`config.mk`:
```
export PLATFORM = asap7
export DESIGN_NAME = lsu_mem_master_flat
export DESIGN_NICKNAME = d
export VERILOG_FILES = /design/src/rtl/lsu_mem_master_if.sv /design/src/rtl/lsu_mem_master.sv /design/src/flat_wrapper.sv
export SDC_FILE = /design/constraint.sdc
export NUM_CORES = 1
export LEC_CHECK = 0
export BUFFER_PORTS_ARGS = -buffer_cell BUFx3_ASAP7_75t_R
export CAP_MARGIN = 15
export CORE_ASPECT_RATIO = 0.6
export CORE_MARGIN = 1
export CORE_UTILIZATION = 50
export CORNER = BC
export DETAILED_ROUTE_END_ITERATION = 7
export MAX_ROUTING_LAYER = M5
export PLACE_DENSITY = 0.77
export SETUP_SLACK_MARGIN = 30.0
export SYNTH_ARGS = -nofsm -noshare
export SYNTH_HDL_FRONTEND = slang
export SYNTH_SLANG_ARGS = --single-unit
```
`constraint.sdc`:
```
# times in ps, capacitances in fF
create_clock -name clk -period 390 [get_ports clk]
set_clock_uncertainty 15 [all_clocks]
set_input_delay 39 -clock clk [delete_from_list [all_inputs] [get_ports clk]]
set_output_delay 39 -clock clk [all_outputs]
set_load 2 [all_outputs]
```
`src/rtl/lsu_mem_master_if.sv`:
```
// lsu_mem_master_if - bundles the core request/response handshake and the
// word-wide data memory port of the load/store unit.
//   req_*  : core -> LSU request (valid/ready handshake, funct3, address, store data)
//   rsp_*  : LSU -> core one-cycle response pulse with load data and error code
//   mem_*  : LSU -> memory word access; mem_rdata_i returns the cycle after mem_re_o
// Modport master is the LSU itself; slave is the environment (core + memory).
interface lsu_mem_master_if;
    logic        req_valid_i;
    logic        req_ready_o;
    logic        req_we_i;
    logic [2:0]  req_funct3_i;
    logic [31:0] req_addr_i;
    logic [31:0] req_wdata_i;

    logic        rsp_valid_o;
    logic [31:0] rsp_rdata_o;
    logic [1:0]  rsp_err_o;

    logic        mem_re_o;
    logic        mem_we_o;
    logic [31:0] mem_addr_o;
    logic [31:0] mem_wdata_o;
    logic [31:0] mem_rdata_i;

    modport master (
        input  req_valid_i, req_we_i, req_funct3_i, req_addr_i, req_wdata_i,
        output req_ready_o,
        output rsp_valid_o, rsp_rdata_o, rsp_err_o,
        output mem_re_o, mem_we_o, mem_addr_o, mem_wdata_o,
        input  mem_rdata_i
    );

    modport slave (
        output req_valid_i, req_we_i, req_funct3_i, req_addr_i, req_wdata_i,
        input  req_ready_o,
        input  rsp_valid_o, rsp_rdata_o, rsp_err_o,
        input  mem_re_o, mem_we_o, mem_addr_o, mem_wdata_o,
        output mem_rdata_i
    );
endinterface

```
`src/rtl/lsu_mem_master.sv`:
```
// lsu_mem_master - load/store initiator between the execute stage and a
// byte-addressed data memory with a 1-cycle registered read port and
// full-word writes.
//   clk   : clock
//   rst_n : asynchronous reset, active HIGH (asserted while rst_n = 1)
//   bus   : lsu_mem_master_if.master - request/response handshake and memory port
// Loads read the containing word and extract/extend the addressed lane.
// SW writes directly; SB/SH do read-modify-write. Faulting requests answer
// with an error code and never touch memory.
//
// state   | meaning
// IDLE    | ready for a request
// LD_REQ  | load: issue word read
// LD_CAP  | load: capture lane from read data, extend
// ST_WR   | SW: write full word
// RMW_RD  | SB/SH: read containing word
// RMW_MRG | SB/SH: merge store lane into read word
// RMW_WR  | SB/SH: write merged word
// RESP    | one-cycle response to the core
module lsu_mem_master #(
    parameter int unsigned MEM_BYTES = 512
) (
    input logic               clk,
    input logic               rst_n,
    lsu_mem_master_if.master  bus
);

    localparam logic [31:0] LAST_WORD = 32'(MEM_BYTES - 4);

    localparam logic [1:0] ERR_OK    = 2'b00;
    localparam logic [1:0] ERR_ALIGN = 2'b01;
    localparam logic [1:0] ERR_RANGE = 2'b10;
    localparam logic [1:0] ERR_ILL   = 2'b11;

    typedef enum logic [2:0] {
        IDLE,
        LD_REQ,
        LD_CAP,
        ST_WR,
        RMW_RD,
        RMW_MRG,
        RMW_WR,
        RESP
    } state_t;

    state_t      state;
    state_t      state_nxt;

    logic        lat_we;
    logic [2:0]  lat_f3;
    logic [31:0] lat_addr;
    logic [31:0] lat_wdata;
    logic [1:0]  err_q;
    logic [31:0] data_q;

    logic        req_ready;
    logic        accept;
    logic [1:0]  req_err;
    logic [31:0] load_ext;
    logic [31:0] merged;

    logic        mem_re;
    logic        mem_we;
    logic [31:0] mem_addr;
    logic [31:0] mem_wdata;
    logic        rsp_valid;
    logic [31:0] rsp_rdata;
    logic [1:0]  rsp_err;

    // First matching fault wins: illegal funct3, then alignment, then range.
    function automatic logic [1:0] check_req(input logic we, input logic [2:0] f3,
                                             input logic [31:0] addr);
        logic illegal;
        logic misaligned;
        if (we)
            illegal = f3[2] | (f3[1:0] == 2'b11);
        else
            illegal = (f3 == 3'b011) | (f3 == 3'b110) | (f3 == 3'b111);
        misaligned = ((f3[1:0] == 2'b01) & addr[0]) |
                     ((f3[1:0] == 2'b10) & (addr[1:0] != 2'b00));
        if (illegal)
            return ERR_ILL;
        else if (misaligned)
            return ERR_ALIGN;
        else if ({addr[31:2], 2'b00} > LAST_WORD)
            return ERR_RANGE;
        else
            return ERR_OK;
    endfunction

    // Ready is withheld while reset is asserted so nothing is accepted then.
    assign req_ready = (state == IDLE) & ~rst_n;
    assign accept    = bus.req_valid_i & req_ready;
    assign req_err   = check_req(bus.req_we_i, bus.req_funct3_i, bus.req_addr_i);

    // Lane extraction and extension of the word returned by memory.
    always_comb begin
        logic [31:0] shifted;
        logic [7:0]  lane_b;
        logic [15:0] lane_h;
        shifted = bus.mem_rdata_i >> {lat_addr[1:0], 3'b000};
        lane_b  = shifted[7:0];
        lane_h  = lat_addr[1] ? bus.mem_rdata_i[31:16] : bus.mem_rdata_i[15:0];
        case (lat_f3)
            3'b000:  load_ext = {{24{lane_b[7]}}, lane_b};
            3'b100:  load_ext = {24'h000000, lane_b};
            3'b001:  load_ext = {{16{lane_h[15]}}, lane_h};
            3'b101:  load_ext = {16'h0000, lane_h};
            default: load_ext = bus.mem_rdata_i;
        endcase
    end

    // Store lane merged into the word read back for SB/SH.
    always_comb begin
        merged = bus.mem_rdata_i;
        if (lat_f3[1:0] == 2'b00) begin
            case (lat_addr[1:0])
                2'b00:   merged[7:0]   = lat_wdata[7:0];
                2'b01:   merged[15:8]  = lat_wdata[7:0];
                2'b10:   merged[23:16] = lat_wdata[7:0];
                default: merged[31:24] = lat_wdata[7:0];
            endcase
        end else begin
            if (lat_addr[1])
                merged[31:16] = lat_wdata[15:0];
            else
                merged[15:0]  = lat_wdata[15:0];
        end
    end

    always_ff @(posedge clk or posedge rst_n) begin
        if (rst_n)
            state <= IDLE;
        else
            state <= state_nxt;
    end

    always_comb begin
        state_nxt = state;
        mem_re    = 1'b0;
        mem_we    = 1'b0;
        mem_addr  = 32'h0;
        mem_wdata = 32'h0;
        rsp_valid = 1'b0;
        rsp_rdata = 32'h0;
        rsp_err   = 2'b00;
        case (state)
            IDLE: begin
                if (accept) begin
                    if (req_err != ERR_OK)
                        state_nxt = RESP;
                    else if (!bus.req_we_i)
                        state_nxt = LD_REQ;
                    else if (bus.req_funct3_i[1:0] == 2'b10)
                        state_nxt = ST_WR;
                    else
                        state_nxt = RMW_RD;
                end
            end
            LD_REQ: begin
                mem_re    = 1'b1;
                mem_addr  = {lat_addr[31:2], 2'b00};
                state_nxt = LD_CAP;
            end
            LD_CAP: begin
                state_nxt = RESP;
            end
            ST_WR: begin
                mem_we    = 1'b1;
                mem_addr  = {lat_addr[31:2], 2'b00};
                mem_wdata = lat_wdata;
                state_nxt = RESP;
            end
            RMW_RD: begin
                mem_re    = 1'b1;
                mem_addr  = {lat_addr[31:2], 2'b00};
                state_nxt = RMW_MRG;
            end
            RMW_MRG: begin
                state_nxt = RMW_WR;
            end
            RMW_WR: begin
                mem_we    = 1'b1;
                mem_addr  = {lat_addr[31:2], 2'b00};
                mem_wdata = data_q;
                state_nxt = RESP;
            end
            RESP: begin
                rsp_valid = 1'b1;
                rsp_err   = err_q;
                // data_q holds the merged word after an RMW; stores report 0.
                if (!lat_we && err_q == ERR_OK)
                    rsp_rdata = data_q;
                state_nxt = IDLE;
            end
            default: begin
                state_nxt = IDLE;
            end
        endcase
    end

    always_ff @(posedge clk or posedge rst_n) begin
        if (rst_n) begin
            lat_we    <= 1'b0;
            lat_f3    <= 3'b000;
            lat_addr  <= 32'h0;
            lat_wdata <= 32'h0;
            err_q     <= 2'b00;
            data_q    <= 32'h0;
        end else begin
            if (accept) begin
                lat_we    <= bus.req_we_i;
                lat_f3    <= bus.req_funct3_i;
                lat_addr  <= bus.req_addr_i;
                lat_wdata <= bus.req_wdata_i;
                err_q     <= req_err;
                data_q    <= 32'h0;
            end else if (state == LD_CAP) begin
                data_q <= load_ext;
            end else if (state == RMW_MRG) begin
                data_q <= merged;
            end
        end
    end

    assign bus.req_ready_o = req_ready;
    assign bus.rsp_valid_o = rsp_valid;
    assign bus.rsp_rdata_o = rsp_rdata;
    assign bus.rsp_err_o   = rsp_err;
    assign bus.mem_re_o    = mem_re;
    assign bus.mem_we_o    = mem_we;
    assign bus.mem_addr_o  = mem_addr;
    assign bus.mem_wdata_o = mem_wdata;

endmodule

```
`src/flat_wrapper.sv`:
```
// flat-port wrapper written by rule: the top's interface ports become plain ports
module lsu_mem_master_flat 
#(
    parameter int unsigned MEM_BYTES = 512
)
  (clk, rst_n, bus_req_valid_i, bus_req_we_i, bus_req_funct3_i, bus_req_addr_i, bus_req_wdata_i, bus_req_ready_o, bus_rsp_valid_o, bus_rsp_rdata_o, bus_rsp_err_o, bus_mem_re_o, bus_mem_we_o, bus_mem_addr_o, bus_mem_wdata_o, bus_mem_rdata_i);
  lsu_mem_master_if bus_i ();
  input logic clk;
  input logic rst_n;
  input wire logic [$bits(bus_i.req_valid_i)-1:0] bus_req_valid_i;
  input wire logic [$bits(bus_i.req_we_i)-1:0] bus_req_we_i;
  input wire logic [$bits(bus_i.req_funct3_i)-1:0] bus_req_funct3_i;
  input wire logic [$bits(bus_i.req_addr_i)-1:0] bus_req_addr_i;
  input wire logic [$bits(bus_i.req_wdata_i)-1:0] bus_req_wdata_i;
  output wire logic [$bits(bus_i.req_ready_o)-1:0] bus_req_ready_o;
  output wire logic [$bits(bus_i.rsp_valid_o)-1:0] bus_rsp_valid_o;
  output wire logic [$bits(bus_i.rsp_rdata_o)-1:0] bus_rsp_rdata_o;
  output wire logic [$bits(bus_i.rsp_err_o)-1:0] bus_rsp_err_o;
  output wire logic [$bits(bus_i.mem_re_o)-1:0] bus_mem_re_o;
  output wire logic [$bits(bus_i.mem_we_o)-1:0] bus_mem_we_o;
  output wire logic [$bits(bus_i.mem_addr_o)-1:0] bus_mem_addr_o;
  output wire logic [$bits(bus_i.mem_wdata_o)-1:0] bus_mem_wdata_o;
  input wire logic [$bits(bus_i.mem_rdata_i)-1:0] bus_mem_rdata_i;
  assign bus_i.req_valid_i = bus_req_valid_i;
  assign bus_i.req_we_i = bus_req_we_i;
  assign bus_i.req_funct3_i = bus_req_funct3_i;
  assign bus_i.req_addr_i = bus_req_addr_i;
  assign bus_i.req_wdata_i = bus_req_wdata_i;
  assign bus_req_ready_o = bus_i.req_ready_o;
  assign bus_rsp_valid_o = bus_i.rsp_valid_o;
  assign bus_rsp_rdata_o = bus_i.rsp_rdata_o;
  assign bus_rsp_err_o = bus_i.rsp_err_o;
  assign bus_mem_re_o = bus_i.mem_re_o;
  assign bus_mem_we_o = bus_i.mem_we_o;
  assign bus_mem_addr_o = bus_i.mem_addr_o;
  assign bus_mem_wdata_o = bus_i.mem_wdata_o;
  assign bus_i.mem_rdata_i = bus_mem_rdata_i;
  lsu_mem_master #(.MEM_BYTES(MEM_BYTES)) u_core (.clk(clk), .rst_n(rst_n), .bus(bus_i));
endmodule
```
### Word-level counts from Yosys, hierarchy flattened

Index checks and enable logic that the tools add are counted.

* order comparisons: 1
* equal/unequal tests: 19
* shift-type cells: 1
* multiplexer cells: 29
* bitwise gates (word level): 9
* reductions and logical operators: 15

Operators by type and width (count)
* 32-bit two-way mux: 7
* 32-bit case mux with 4 select lines: 1
* 32-bit case mux with 2 select lines: 1
* 16-bit two-way mux: 3
* 32-bit by 9-bit > comparator with 1-bit output (second input constant): 1
* 8-bit two-way mux: 4
* 32-bit by 5-bit >> shifter with 8-bit output: 1
* 3-bit == test (second input constant): 8
* 3-bit case mux with 6 select lines: 1
* 3-bit two-way mux: 4
* 3-bit by 2-bit == test with 1-bit output (second input constant): 3
* 2-bit two-way mux: 4
* 2-bit == test (second input constant): 3
* 3-bit by 1-bit == test with 1-bit output (second input constant): 2
* 2-bit zero test: 3
* 3-bit zero test: 2
* 3-bit OR reduction: 2
* 1-bit bitwise AND: 4
* 2-bit by 1-bit == test with 1-bit output (second input constant): 2
* 1-bit two-way mux: 4
* 1-bit OR: 4
* 2-bit nonzero test: 2
* 2-bit OR reduction: 2
* 4-bit OR reduction: 1
* 5 further kinds: 5

* bits in registers: 105
* input port bits: 103
* output and inout port bits: 102

### Logic depth before layout (Yosys ltp)

Gate-level depths: netlist of run 1.

* depth after elaboration: 9
* depth in mapped cells: 8

### Least setup slack after synthesis of run 1

No wires, ideal clock.

* path kind: input to register
* from: input rst_n
* to: register u_core.data_q[16]
* arrival: 400.5 ps
* data required time: 360.4 ps
* slack: -40.2 ps
* stages: 6
* buffers on the path: 1
* cell sequence: INVx1 -> NAND3x1 -> AND3x1 -> BUFx2 -> AO32x1 -> OA21x2

* word-level cells in the longest chain between the ends: 4
* elaborated cells on any way between the ends: 5
* classes of those cells: 1 x mux; 3 x bitwise; 1 x reduce/logical

Ends and longest elaborated chain
* from (decl): RTL line flat_wrapper.sv:9 `input logic rst_n;`
* 1-bit inverter *: RTL line lsu_mem_master.sv:92 `assign req_ready = (state == IDLE) & ~rst_n;`
* 1-bit bitwise AND *: RTL line lsu_mem_master.sv:92
* 1-bit bitwise AND *: RTL line lsu_mem_master.sv:93 `assign accept = bus.req_valid_i & req_ready;`
* 3-bit nonzero test (no source line) / 32-bit two-way mux (equally long branches)
* to (signal assigned): RTL line lsu_mem_master.sv:219 `data_q <= load_ext;`
* to (signal assigned): RTL line lsu_mem_master.sv:221 `data_q <= merged;`
* to (decl): RTL line lsu_mem_master.sv:54 `logic [31:0] data_q;`

Every way passes the cells marked *; elsewhere a longest branch is shown, timed or not.
A chain may end at the register's enable or synchronous reset.

### Worst setup path after layout of run 1

* from: register u_core.state[1]
* to: output bus_rsp_rdata_o[17]

* word-level cells in the longest chain between the ends: 2

Ends and longest elaborated chain
* from (decl): RTL line lsu_mem_master.sv:46 `state_t state;`
* from (signal assigned): RTL line lsu_mem_master.sv:135 `state <= state_nxt;`
* 3-bit == test: RTL line lsu_mem_master.sv:147 `case (state)`
* 32-bit two-way mux: RTL line lsu_mem_master.sv:147
* to (decl): RTL line flat_wrapper.sv:17 `output wire logic [$bits(bus_i.rsp_rdata_o)-1:0] bus_rsp_rdata_o;`

No other way between the ends.

==> key figures, run 1 <==
Synthesis
  – Post-Syn Area: 104 µm²
  – Synthesized flop and latch total: 105
  – Synth Instances: 764
  – Register area share after synthesis: 0.383
  – Cell variety after synth: 35
  – Synth warn: 1
  – Syn avg cell area: 0.136 µm²

Detailed routing
  – Via density: 7.31
  – DRC viols: 0
  – WL final: 2890 µm
  – Iter 0 DRT Violations: 232
  – DR WL/cell: 2.29 µm
  – Via count: 9199
  – DRT Pass-1 Iters: 4
  – Final ANT Viol Nets: 0

Power
  – Total power divided by cell area: 22700 mW/mm²
  – Cell Int Power: 1790 µW
  – Power share of the combinational group: 0.597
  – P_sw: 1320 µW
  – Net Sw Frac: 0.425
  – Clock power share: 0.080
  – Maximum vdd drop: 5490 µV
  – Sequential share of power: 0.324
  – Leak: 0.0752 µW

Setup path
  – R2R cell count: 6
  – Reg2Reg Setup Slack: 91 ps
  – CP Max Fanout: 19
  – Worst R2R End: u_core.data_q[23]$_DFFE_PP0P_
  – Critical Path RT: 336 ps
  – CP top delay family: simple AND/OR/NAND/NOR gates
  – Worst setup EP type: primary output
  – Crit-path max cell delay: 68 ps
  – Crit start category: flop
  – Buf/Inv on CP: 2
  – Worst reg2reg startpoint: u_core.state[0]$_DFFE_PP0P_
  – Worst Path Class, Setup: flop to primary output
  – Slowest-stage cell, CP: NAND2x1
  – Cells along the critical path: OR3x2 -> INVx2 -> NAND2x1 -> NOR2x1 -> BUFx3
  – Worst EP arrival: 287 ps

Timing
  – Endpoints failing setup: 0
  – Final min period: 341 ps
  – RSZ-0062 raised after global routing: no
  – Worst hold slack: -1.30 ps
  – Max Slew Vio Count: 0
  – Total negative slack: 0 ps
  – FMAX: 2930 MHz
  – Rel. slew slack: 0.432
  – Worst setup margin: 48.6 ps
  – Final Hold Fails: 4
  – Measured slew at the worst slew-check pin: 182 ps
  – Final period utilization: 0.875

Global routing
  – Maximum number of pins on one net before global-route repair: 107
  – Global-route wire length before repair: 4440 µm
  – Overflow left after global routing: 0
  – Vias in the first global route: 8232
  – Total track usage: 0.165

Placement
  – # port buffers: 202
  – Global placer's final weighted congestion: 0.665
  – DPL Wire Length: 2080 µm
  – Pre-CTS WS: 107 ps
  – Dpl cell area: 124 µm²

Layout
  – Layout area overhead: 32.0%
  – Share of layout cells above drive strength 1: 0.475
  – Diodes inserted: 0
  – Final instance area: 137 µm²
  – Final #Nets: 1274

Clock tree
  – Clock Tree Root: BUFx4
  – Clk Latency, worst-skew pair: 54 ps
  – Post-CTS resize count: 0
  – TritonCTS clock tree: done
  – Clock Tree Buf Depth: 2
  – CTS sink cnt: 105
  – Clock-pin slew on the worst setup and hold paths: 25 ps
  – Num CTS Buffers: 9
  – H-tree levels: 3

Floorplanning
  – I/O pin total: 205
  – Num rows: 41
  – Core box area: 206 µm²
  – Die area: 271 µm²
  – Die H: 13.2 µm
  – Initial core utilization: 0.505
  – Die X: 20.6 µm

Run
  – Max Cap Viol: 0

Run status
  – Failing checks: hold timing
  – Outcome: finished with violations

Min path
  – Hold WC Path Type: input port to async pin
-- synth_stat cells (all sizes together) --
cell / number / share of area
DFFASRHQN: 105 / 0.38
NAND2: 87 / 0.073
OA21: 81 / 0.080
BUF: 72 / 0.056
NOR2: 67 / 0.056
INV: 43 / 0.018
OR3: 42 / 0.036
AND2: 39 / 0.035
AND3: 34 / 0.029
OAI22: 32 / 0.045
AO21: 29 / 0.024
OA211: 28 / 0.031
AO32: 23 / 0.026
AO22: 17 / 0.022
OAI21: 17 / 0.019
OA22: 9 / 0.013
AOI21: 8 / 0.0090
AO221: 7 / 0.0098
AO211: 5 / 0.011
AO31: 5 / 0.011
OR4: 5 / 0.0049
OR2: 3 / 0.0025
OR5: 2 / 0.0022
NAND3: 1 / 0.0015
TIEHI: 1 / 0.00042
TIELO: 1 / 0.00042
XNOR2: 1 / 0.0015
-- worst max path at each step --
stage                                     start                            end  slack (ps)  cells past startpoint
global route        u_core.err_q[1]$_DFFE_PP0P_            bus_rsp_rdata_o[17]          36                      4
detailed placement  u_core.state[0]$_DFFE_PP0P_  u_core.data_q[22]$_DFFE_PP0P_         107                      6
CTS                 u_core.state[1]$_DFFE_PP0P_            bus_rsp_rdata_o[17]          49                      5
finish              u_core.state[1]$_DFFE_PP0P_            bus_rsp_rdata_o[17]          49                      5
global placement    u_core.state[0]$_DFFE_PP0P_  u_core.data_q[21]$_DFFE_PP0P_         112                      6
floorplan                                 rst_n  u_core.data_q[16]$_DFFE_PP0P_          86                      6
-- power groups by stage --
stage               clock (µW)  combinational (µW)  sequential [µW]
detailed placement           0                1810             1020
global route               260                1930             1020
floorplan                    0                1500              925
CTS                        248                1850             1000
finish                     248                1860             1010
global placement             0                1800             1020
-- sequential cells by signal, summed over array words and instances (netlist names) --
name              count
u_core.lat_addr      32
u_core.lat_we         1
u_core.data_q        32
u_core.state          3
u_core.err_q          2
u_core.lat_f3         3
u_core.lat_wdata     32
-- metrics by stage --
step | power, µW | hold WS [ps] | instances | utilization
final | 3110 | -1.30 | 1258 | 0.667
after global routing | 3210 | 0.431 | 1258 | 0.667
after CTS | 3100 | 0.368 | 1257 | 0.667
after detailed placement | 2820 | 33.9 | 1094 | 0.604
after global placement | 2810 | 34.0 | 1094 | 0.604
after floorplan | 2420 | 28.9 | 869 | -
-- layer usage --
layer  wire length, µm  global-route usage
M2                1110               0.337
M3                1190               0.207
M4                 491              0.0544
M5                  99              0.0307
M6                   0                   -
M7                   0                   -
-- area by class of cell --
type / count / area (µm²)
clock inverters: 6 / 1.06
multi-input cells: 542 / 56.5
well taps: 82 / 2.39
repair buffers: 363 / 29.7
fillers: 1099 / 68.4
clock buffers: 10 / 1.15
flip-flops and latches: 105 / 39.8
tie cells: 107 / 4.68
inverters: 43 / 1.92
-- cells in the final DEF, fill, tap and decap left out, types with 2 or more instances in the layout --
| master | Yosys | layout |
|---|---|---|
| AND2x2 | 36 | 36 |
| AND2x4 | 3 | 3 |
| AND3x1 | 32 | 32 |
| AND3x2 | 2 | 2 |
| AO211x2 | 5 | 5 |
| AO21x1 | 29 | 29 |
| AO221x1 | 7 | 7 |
| AO22x1 | 16 | 16 |
| AO31x2 | 5 | 5 |
| AO32x1 | 23 | 23 |
| AOI21x1 | 8 | 8 |
| BUFx2 | 53 | 148 |
| BUFx3 | 13 | 213 |
| BUFx4 | 0 | 9 |
| BUFx6f | 3 | 2 |
| DFFASRHQNx1 | 105 | 105 |
| INVx1 | 41 | 40 |
| INVx2 | 2 | 3 |
| INVx5 | 0 | 3 |
| NAND2x1 | 87 | 87 |
| NOR2x1 | 67 | 67 |
| OA211x2 | 28 | 28 |
| OA21x2 | 81 | 81 |
| OA22x2 | 9 | 9 |
| OAI21x1 | 17 | 17 |
| OAI22x1 | 32 | 32 |
| OR2x2 | 3 | 3 |
| OR3x1 | 40 | 40 |
| OR3x2 | 2 | 2 |
| OR4x1 | 5 | 5 |
| OR5x1 | 2 | 2 |
| TIEHIx1 | 1 | 105 |
| TIELOx1 | 1 | 2 |
-- tightest hold or removal path: stages --
cell,delay (ps)
BUFx3,11
INVx2,8
BUFx6f,38
-- what timing repair did --
action                                 4_1_cts  5_1_grt
endpoints found under the hold margin       82        1
setup buffers                                0        0
hold buffers                               147        1
-- cells by family after synthesis --
logic type	Yosys count	synth area share
simple gates	280	0.240
compound gates	261	0.301
buf+inv	115	0.0741
flops	105	0.383
other cells	2	0.000842
xor+xnor	1	0.00154
Power figures use the tool's default switching activity.
==> run 2, diff against run 1 <==
==> constraint.sdc (replaced) <==
# times in ps, capacitances in fF
create_clock -name clk -period 390 [get_ports clk]
set_clock_uncertainty 15 [all_clocks]
set_input_delay 58.5 -clock clk [delete_from_list [all_inputs] [get_ports clk]]
set_output_delay 58.5 -clock clk [all_outputs]
set_load 2 [all_outputs]
==> run 2 against run 1 <==
The flow now finishes without violations; clock-buffer cell count unchanged; via count decreased by 1.8%; register-to-register slack better by 2 ps; critical path depth did not move; worst hold slack improved by 4.0 ps.
==> key figures, run 2 (synthesized netlist as in run 1, its figures left out) <==
Run status
  – Outcome: complete, no violations

Clock tree
  – TritonCTS clock tree: done
  – CTS sink cnt: 105 (unchanged)
  – Clock-pin slew on the worst setup and hold paths: 26 ps (about the same)
  – Clock Tree Buf Depth: 2 (unchanged)
  – Clock Tree Root: BUFx4
  – Clk Latency, worst-skew pair: 53 ps (about the same)
  – Post-CTS Setup Repair Bufs: 0 (unchanged)
  – H-tree levels: 3 (unchanged)
  – Num CTS Buffers: 9 (unchanged)

Detailed routing
  – Via count: 9038 (-1.8%)
  – Via density: 7.85 (+7.4%)
  – WL M4: 461 µm (-6.1%)
  – DR WL/cell: 2.51 µm (+9.6%)
  – WL final: 2890 µm (+0.24%)
  – DRT Pass-1 Iters: 4 (unchanged)
  – M3 wire len: 1150 µm (-3.5%)
  – DRC viols: 0 (unchanged)
  – DR top layer: M5
  – Iter 0 DRT Violations: 327 (+41%)
  – Routed length on M2: 1160 µm (+5.0%)
  – Final ANT Viol Nets: 0 (unchanged)

Layout
  – Utilization of the core after routing: 0.631 (-0.0362)
  – Regs by FF count: u_core.data_q (32), u_core.lat_addr (32), u_core.lat_wdata (32)
  – Layout area overhead: 24.9%
  – Share of layout cells above drive strength 1: 0.424 (-0.0516)
  – Commonest non-fill, non-tap cell in the layout: BUFx3
  – Commonest non-fill, non-tap cells in the layout: BUFx3, DFFASRHQNx1, TIEHIx1, NAND2x1, OA21x2
  – Diodes inserted: 0 (unchanged)
  – Fillers: 1143 (+4.0%)
  – Final #Nets: 1167 (-8.4%)

Min path
  – Hold Crit Start: bus_req_wdata_i[14]
  – Hold WC Path Type: input port to flop

Setup path
  – Worst setup EP type: primary output
  – Crit start category: flop
  – Worst EP arrival: 257 ps (-30 ps)
  – Worst reg2reg startpoint: u_core.state[0]$_DFFE_PP0P_
  – Cells along the critical path: OR3x2 -> INVx2 -> NAND2x2 -> NOR2x1 -> BUFx3
  – Slowest-stage cell, CP: DFFASRHQNx1
  – Worst Path Class, Setup: flop to primary output
  – Crit-path max cell delay: 64 ps (-4 ps)
  – CP top delay family: simple AND/OR/NAND/NOR gates
  – Setup crit start: u_core.state[2]$_DFFE_PP0P_
  – Critical Path RT: 317 ps (-20 ps)
  – Buf/Inv on CP: 2 (unchanged)
  – CP Max Fanout: 19 (unchanged)

Placement
  – Global placer's final weighted congestion: 0.668 (+0.47%)
  – DPL Wire Length: 2140 µm (+3.1%)
  – # port buffers: 202 (unchanged)
  – Pre-CTS WS: 92.9 ps (-13.8 ps)

Timing
  – FMAX: 3020 MHz (+3.2%)
  – Worst hold slack: 2.74 ps (+4.03 ps)
  – Endpoints failing setup: 0 (unchanged)
  – Measured slew at the worst slew-check pin: 176 ps (-5.57 ps)
  – RSZ-0062 raised after global routing: no
  – Worst setup margin: 59.3 ps (+10.7 ps)
  – Rel. slew slack: 0.449 (+0.0174)
  – Max Slew Vio Count: 0 (unchanged)
  – Final period utilization: 0.848 (-0.0274)
  – Final min period: 331 ps (-10.7 ps)
  – Final Hold Fails: 0 (-4)
  – Total negative slack: 0 ps (unchanged)

Power
  – Total power divided by cell area: 23900 mW/mm² (+5.4%)
  – Leak: 0.0710 µW (-5.6%)
  – Clock power share: 0.080 (about the same)
  – P_sw: 1330 µW (+0.61%)
  – Cell Int Power: 1770 µW (-1.0%)
  – Sequential share of power: 0.326 (+0.002)
  – Maximum vdd drop: 7080 µV (+29%)
  – Total power: 3100 µW (-0.33%)
  – Net Sw Frac: 0.429 (+0.00399)
  – Power share of the combinational group: 0.595 (-0.002)

Floorplanning
  – Die H: 13.2 µm (unchanged)
  – Die area: 271 µm² (unchanged)
  – Die X: 20.6 µm (unchanged)
  – Num rows: 41 (unchanged)
  – I/O pin total: 205 (unchanged)
  – Core box area: 206 µm² (unchanged)
  – Initial core utilization: 0.505 (unchanged)

Global routing
  – Vias in the first global route: 7676 (-6.8%)
  – Global-route wire length before repair: 4290 µm (-3.2%)
  – Maximum number of pins on one net before global-route repair: 72 (-33%)
  – Total track usage: 0.162 (-0.00268)
  – Overflow left after global routing: 0 (unchanged)

Run
  – Max Cap Viol: 0 (unchanged)
[run 2: changes by cell type in the layout (fill, tap and decap cells not counted), sizes merged]
cell	delta
BUF	-107
INV	-1
CKINVDC	+1
[run 2: repair_timing]
action	4_1_cts	5_1_grt
endpoints found under the setup margin	0	15
hold endpoints to repair	4	33
hold buffers	4	33
resized for setup	0	1
[run 2: layer usage]
metal | up-vias | global-route usage
M7 | - | -
M6 | 0 | -
M5 | 0 | 0.0347
M4 | 137 | 0.0491
M3 | 895 | 0.197
M2 | 4826 | 0.340
M1 | 3180 | -
[run 2: power groups by stage]
stage	clock network (µW)	logic, µW	registers (µW)
2_1_floorplan	0	1500	925
3_3_place_gp	0	1800	1020
3_5_place_dp	0	1810	1020
4_1_cts	249	1820	1000
5_1_grt	260	1910	1020
6_report	248	1840	1010
[run 2: layout make-up]
class | instances | area [µm²] | share of cell area
flip-flops and latches | 105 | 39.8 | 0.307
clock inverters | 6 | 1.31 | 0.0101
well taps | 82 | 2.39 | 0.0184
clock buffers | 10 | 1.15 | 0.00888
tie cells | 107 | 4.68 | 0.0361
inverters | 43 | 1.92 | 0.0148
multi-input cells | 542 | 56.5 | 0.436
repair buffers | 256 | 22.0 | 0.169
[run 2: per-stage QoR]
| step | instances | instance area [µm²] |
|---|---|---|
| floorplan | 869 | 109 |
| global placement | 1098 | 125 |
| detailed placement | 1098 | 125 |
| CTS | 1118 | 127 |
| global route | 1151 | 130 |
| finish | 1151 | 130 |
[run 2: final timing paths]
path / to / slack, ps / cells past startpoint
max in group asynchronous: u_core.data_q[10]$_DFFE_PP0P_ / 284 / 3
worst max-delay path: bus_rsp_rdata_o[17] / 59 / 5
worst min-delay path: u_core.lat_wdata[14]$_DFFE_PP0P_ / 3 / 2
worst max register to register: u_core.data_q[23]$_DFFE_PP0P_ / 92 / 6
worst min register to register: u_core.lat_we$_DFFE_PP0P_ / 35 / 2
min in group asynchronous: u_core.lat_addr[8]$_DFFE_PP0P_ / 17 / 3
==> run 3, diff against run 2 <==
--- a/config.mk
+++ b/config.mk
@@ -9,11 +9,11 @@
 export CAP_MARGIN = 15
 export CORE_ASPECT_RATIO = 0.6
 export CORE_MARGIN = 1
-export CORE_UTILIZATION = 50
+export CORE_UTILIZATION = 55
 export CORNER = BC
 export DETAILED_ROUTE_END_ITERATION = 7
 export MAX_ROUTING_LAYER = M5
-export PLACE_DENSITY = 0.77
+export PLACE_DENSITY = 0.81
 export SETUP_SLACK_MARGIN = 30.0
 export SYNTH_ARGS = -nofsm -noshare
 export SYNTH_HDL_FRONTEND = slang
==> constraint.sdc (replaced) <==
# times in ps, capacitances in fF
create_clock -name clk -period 315 [get_ports clk]
set_clock_uncertainty 15 [all_clocks]
set_input_delay 47.25 -clock clk [delete_from_list [all_inputs] [get_ports clk]]
set_output_delay 47.25 -clock clk [all_outputs]
set_load 2 [all_outputs]
==> run 3 against run 2 <==
The flow now finishes with violations (setup timing); final cell count is 3.3% higher; global-route usage increased by 1.7 points; worst hold slack about the same; final area grew 2.6%; wire length down 0.83%; core utilization up 8.2 points; combinational power rose by 29%; flip-flop and latch count did not move; sequential power grew 22%; largest cell class unchanged; highest routed layer unchanged.
==> key figures, run 3 (synthesized netlist as in run 1, its figures left out) <==
Detailed routing
  – Final ANT Viol Nets: 0 (unchanged)
  – DRC viols: 0 (unchanged)
  – DR WL/cell: 2.41 µm (-4.0%)
  – DRT Pass-1 Iters: 4 (unchanged)
  – Via count: 9153 (+1.3%)
  – Iter 0 DRT Violations: 359 (+9.8%)
  – WL final: 2870 µm (-0.83%)
  – Via density: 7.70 (-2.0%)

Setup path
  – Slowest-stage cell, CP: DFFASRHQNx1
  – Cells along the critical path: BUFx6f -> BUFx3 -> AND3x2 -> NAND3x2 -> BUFx24 -> NAND2x1 -> OA21x2
  – Critical Path RT: 337 ps (+20 ps)
  – Crit start category: flop
  – CP Max Fanout: 139 (+120)
  – Worst setup EP type: flop
  – Worst EP arrival: 339 ps (+82 ps)
  – Crit-path max cell delay: 46 ps (-18 ps)
  – Worst Path Class, Setup: flop to flop

Floorplanning
  – I/O pin total: 205 (unchanged)
  – Die H: 12.6 µm (-3.9%)
  – Die area: 250 µm² (-8.0%)
  – Die X: 19.7 µm (-4.2%)
  – Num rows: 39 (-4.9%)
  – Initial core utilization: 0.557 (+0.0518)
  – Core box area: 187 µm² (-9.3%)

Placement
  – Global placer's final weighted congestion: 0.666 (-0.22%)
  – Dpl cell area: 125 µm² (+0.43%)
  – DPL Wire Length: 2060 µm (-3.8%)
  – # port buffers: 202 (unchanged)

Timing
  – Measured slew at the worst slew-check pin: 263 ps (+87.0 ps)
  – RSZ-0062 raised after global routing: yes
  – Rel. slew slack: 0.178 (-0.272)
  – Worst setup margin: -2.14 ps (-61.4 ps)
  – Final Hold Fails: 0 (unchanged)
  – Total negative slack: -5.74 ps (-5.74 ps)
  – Final min period: 317 ps
  – FMAX: 3150 MHz
  – Final period utilization: 1.01
  – Endpoints failing setup: 3 (+3)
  – Max Slew Vio Count: 0 (unchanged)

Power
  – Total power divided by cell area: 29100 mW/mm² (+22%)
  – Maximum vdd drop: 8170 µV (+15%)
  – Leak: 0.0746 µW (+5.0%)

Global routing
  – Grt M2 use: 0.359 (+0.0191)
  – M3 Use GR: 0.235 (+0.0387)
  – Vias in the first global route: 8080 (+5.3%)
  – Total track usage: 0.179 (+0.0168)
  – Global-route wire length before repair: 4350 µm (+1.3%)
  – GR M4 Demand/Resource: 0.0516 (+0.00252)
  – Maximum number of pins on one net before global-route repair: 140 (+94%)
  – Overflow left after global routing: 0 (unchanged)
  – Grt peak-use layer: M2

Layout
  – Regs by FF count: u_core.data_q (32), u_core.lat_addr (32), u_core.lat_wdata (32)
  – Commonest non-fill, non-tap cells in the layout: BUFx3, DFFASRHQNx1, TIEHIx1, NAND2x1, OA21x2
  – Share of layout cells above drive strength 1: 0.448 (+0.0245)
  – Fillers: 1033 (-9.6%)
  – Final instance area: 133 µm² (+2.6%)
  – Layout area overhead: 28.0%
  – Diodes inserted: 0 (unchanged)
  – Commonest non-fill, non-tap cell in the layout: BUFx3
  – Area taken by multi-input logic gates: 56.8 µm² (+0.57%)
  – Sequential cell area: 39.8 µm² (unchanged)
  – Final #Nets: 1209 (+3.6%)

Run status
  – Outcome: finished with violations
  – Failing checks: setup timing

Clock tree
  – CTS sink cnt: 105 (unchanged)
  – Clk Latency, worst-skew pair: 52 ps (about the same)
  – Clock Tree Buf Depth: 2 (unchanged)
  – TritonCTS clock tree: done
  – Clock-pin slew on the worst setup and hold paths: 24 ps (-2 ps)
  – H-tree levels: 3 (unchanged)
  – Clock Tree Root: BUFx4
  – Num CTS Buffers: 9 (unchanged)

Min path
  – Hold WC Path Type: input port to flop

Run
  – Max Cap Viol: 0 (unchanged)
## run 3: changes by cell type in the layout (fill, tap and decap cells not counted), moves of 2 or more
cell,before,now
OR3x1,40,38
NAND2x2,1,3
BUFx2,37,68
CKINVDCx6p67,2,0
BUFx3,217,223
INVx4,1,3
OR3x2,2,4
BUFx6f,2,7
NAND2x1,86,84
## run 3: final cells by class
cell class / instances / share of cell area
inverter: 43 / 0.0146
multi-input combinational: 543 / 0.427
clock buffer: 11 / 0.00800
tap: 78 / 0.0171
timing repair buffer: 297 / 0.194
sequential: 105 / 0.299
clock inverter: 5 / 0.00515
tie: 107 / 0.0352
## run 3: metrics by stage
step / instances / setup WS [ps] / hold slack (ps) / util / total power, µW
finish: 1189 / -2.14 / 2.78 / 0.713 / 3870
global route: 1189 / 29.1 / 0.390 / 0.713 / 3980
CTS: 1188 / 37.6 / 1.12 / 0.712 / 3840
detailed placement: 1096 / 54.7 / 34.5 / 0.671 / 3520
global placement: 1096 / 58.8 / 34.0 / 0.671 / 3500
floorplan: 869 / 45.8 / 31.1 / - / 3000
## run 3: report_power, final
| part | internal (µW) | switching [µW] |
|---|---|---|
| logic | 1230 | 1140 |
| registers | 907 | 327 |
| clock network | 88.9 | 181 |
| total | 2220 | 1650 |
## run 3: path summary, 6_finish.rpt
| check | cells after the start | to | start | slack [ps] |
|---|---|---|---|---|
| max | 7 | u_core.lat_wdata[11]$_DFFE_PP0P_ | u_core.state[0]$_DFFE_PP0P_ | -2 |
| min | 3 | u_core.lat_wdata[3]$_DFFE_PP0P_ | bus_req_wdata_i[3] | 3 |
| max reg2reg | 7 | u_core.lat_wdata[11]$_DFFE_PP0P_ | u_core.state[0]$_DFFE_PP0P_ | -2 |
| min reg2reg | 2 | u_core.lat_addr[5]$_DFFE_PP0P_ | u_core.lat_addr[5]$_DFFE_PP0P_ | 35 |
| max in group asynchronous | 3 | u_core.lat_wdata[2]$_DFFE_PP0P_ | rst_n | 228 |
| min in group asynchronous | 3 | u_core.data_q[29]$_DFFE_PP0P_ | rst_n | 8 |
## run 3: repair_timing
action	4_1_cts	5_1_grt
setup buffers	10	0
endpoints found under the setup margin	96	31
hold endpoints to repair	65	1
gates resized for setup	4	3
hold buffers	65	1
cloned	1	0
pin swaps	4	0
## run 3: per-layer routing
metal / vias up / routed length [µm]
M7: - / 0
M6: 0 / 0
M5: 0 / 113
M4: 132 / 466
M3: 916 / 1220
M2: 4839 / 1070
M1: 3266 / -
## run 3: worst max-delay path: cells and delay by family, from the launching register on
| kind | cells | cell delay [ps] |
|---|---|---|
| flip-flops | 1 | 46 |
| AO/OA/AOI/OAI | 1 | 20 |
| AND/OR/NAND/NOR | 3 | 76 |
| buffers and inverters | 3 | 62 |
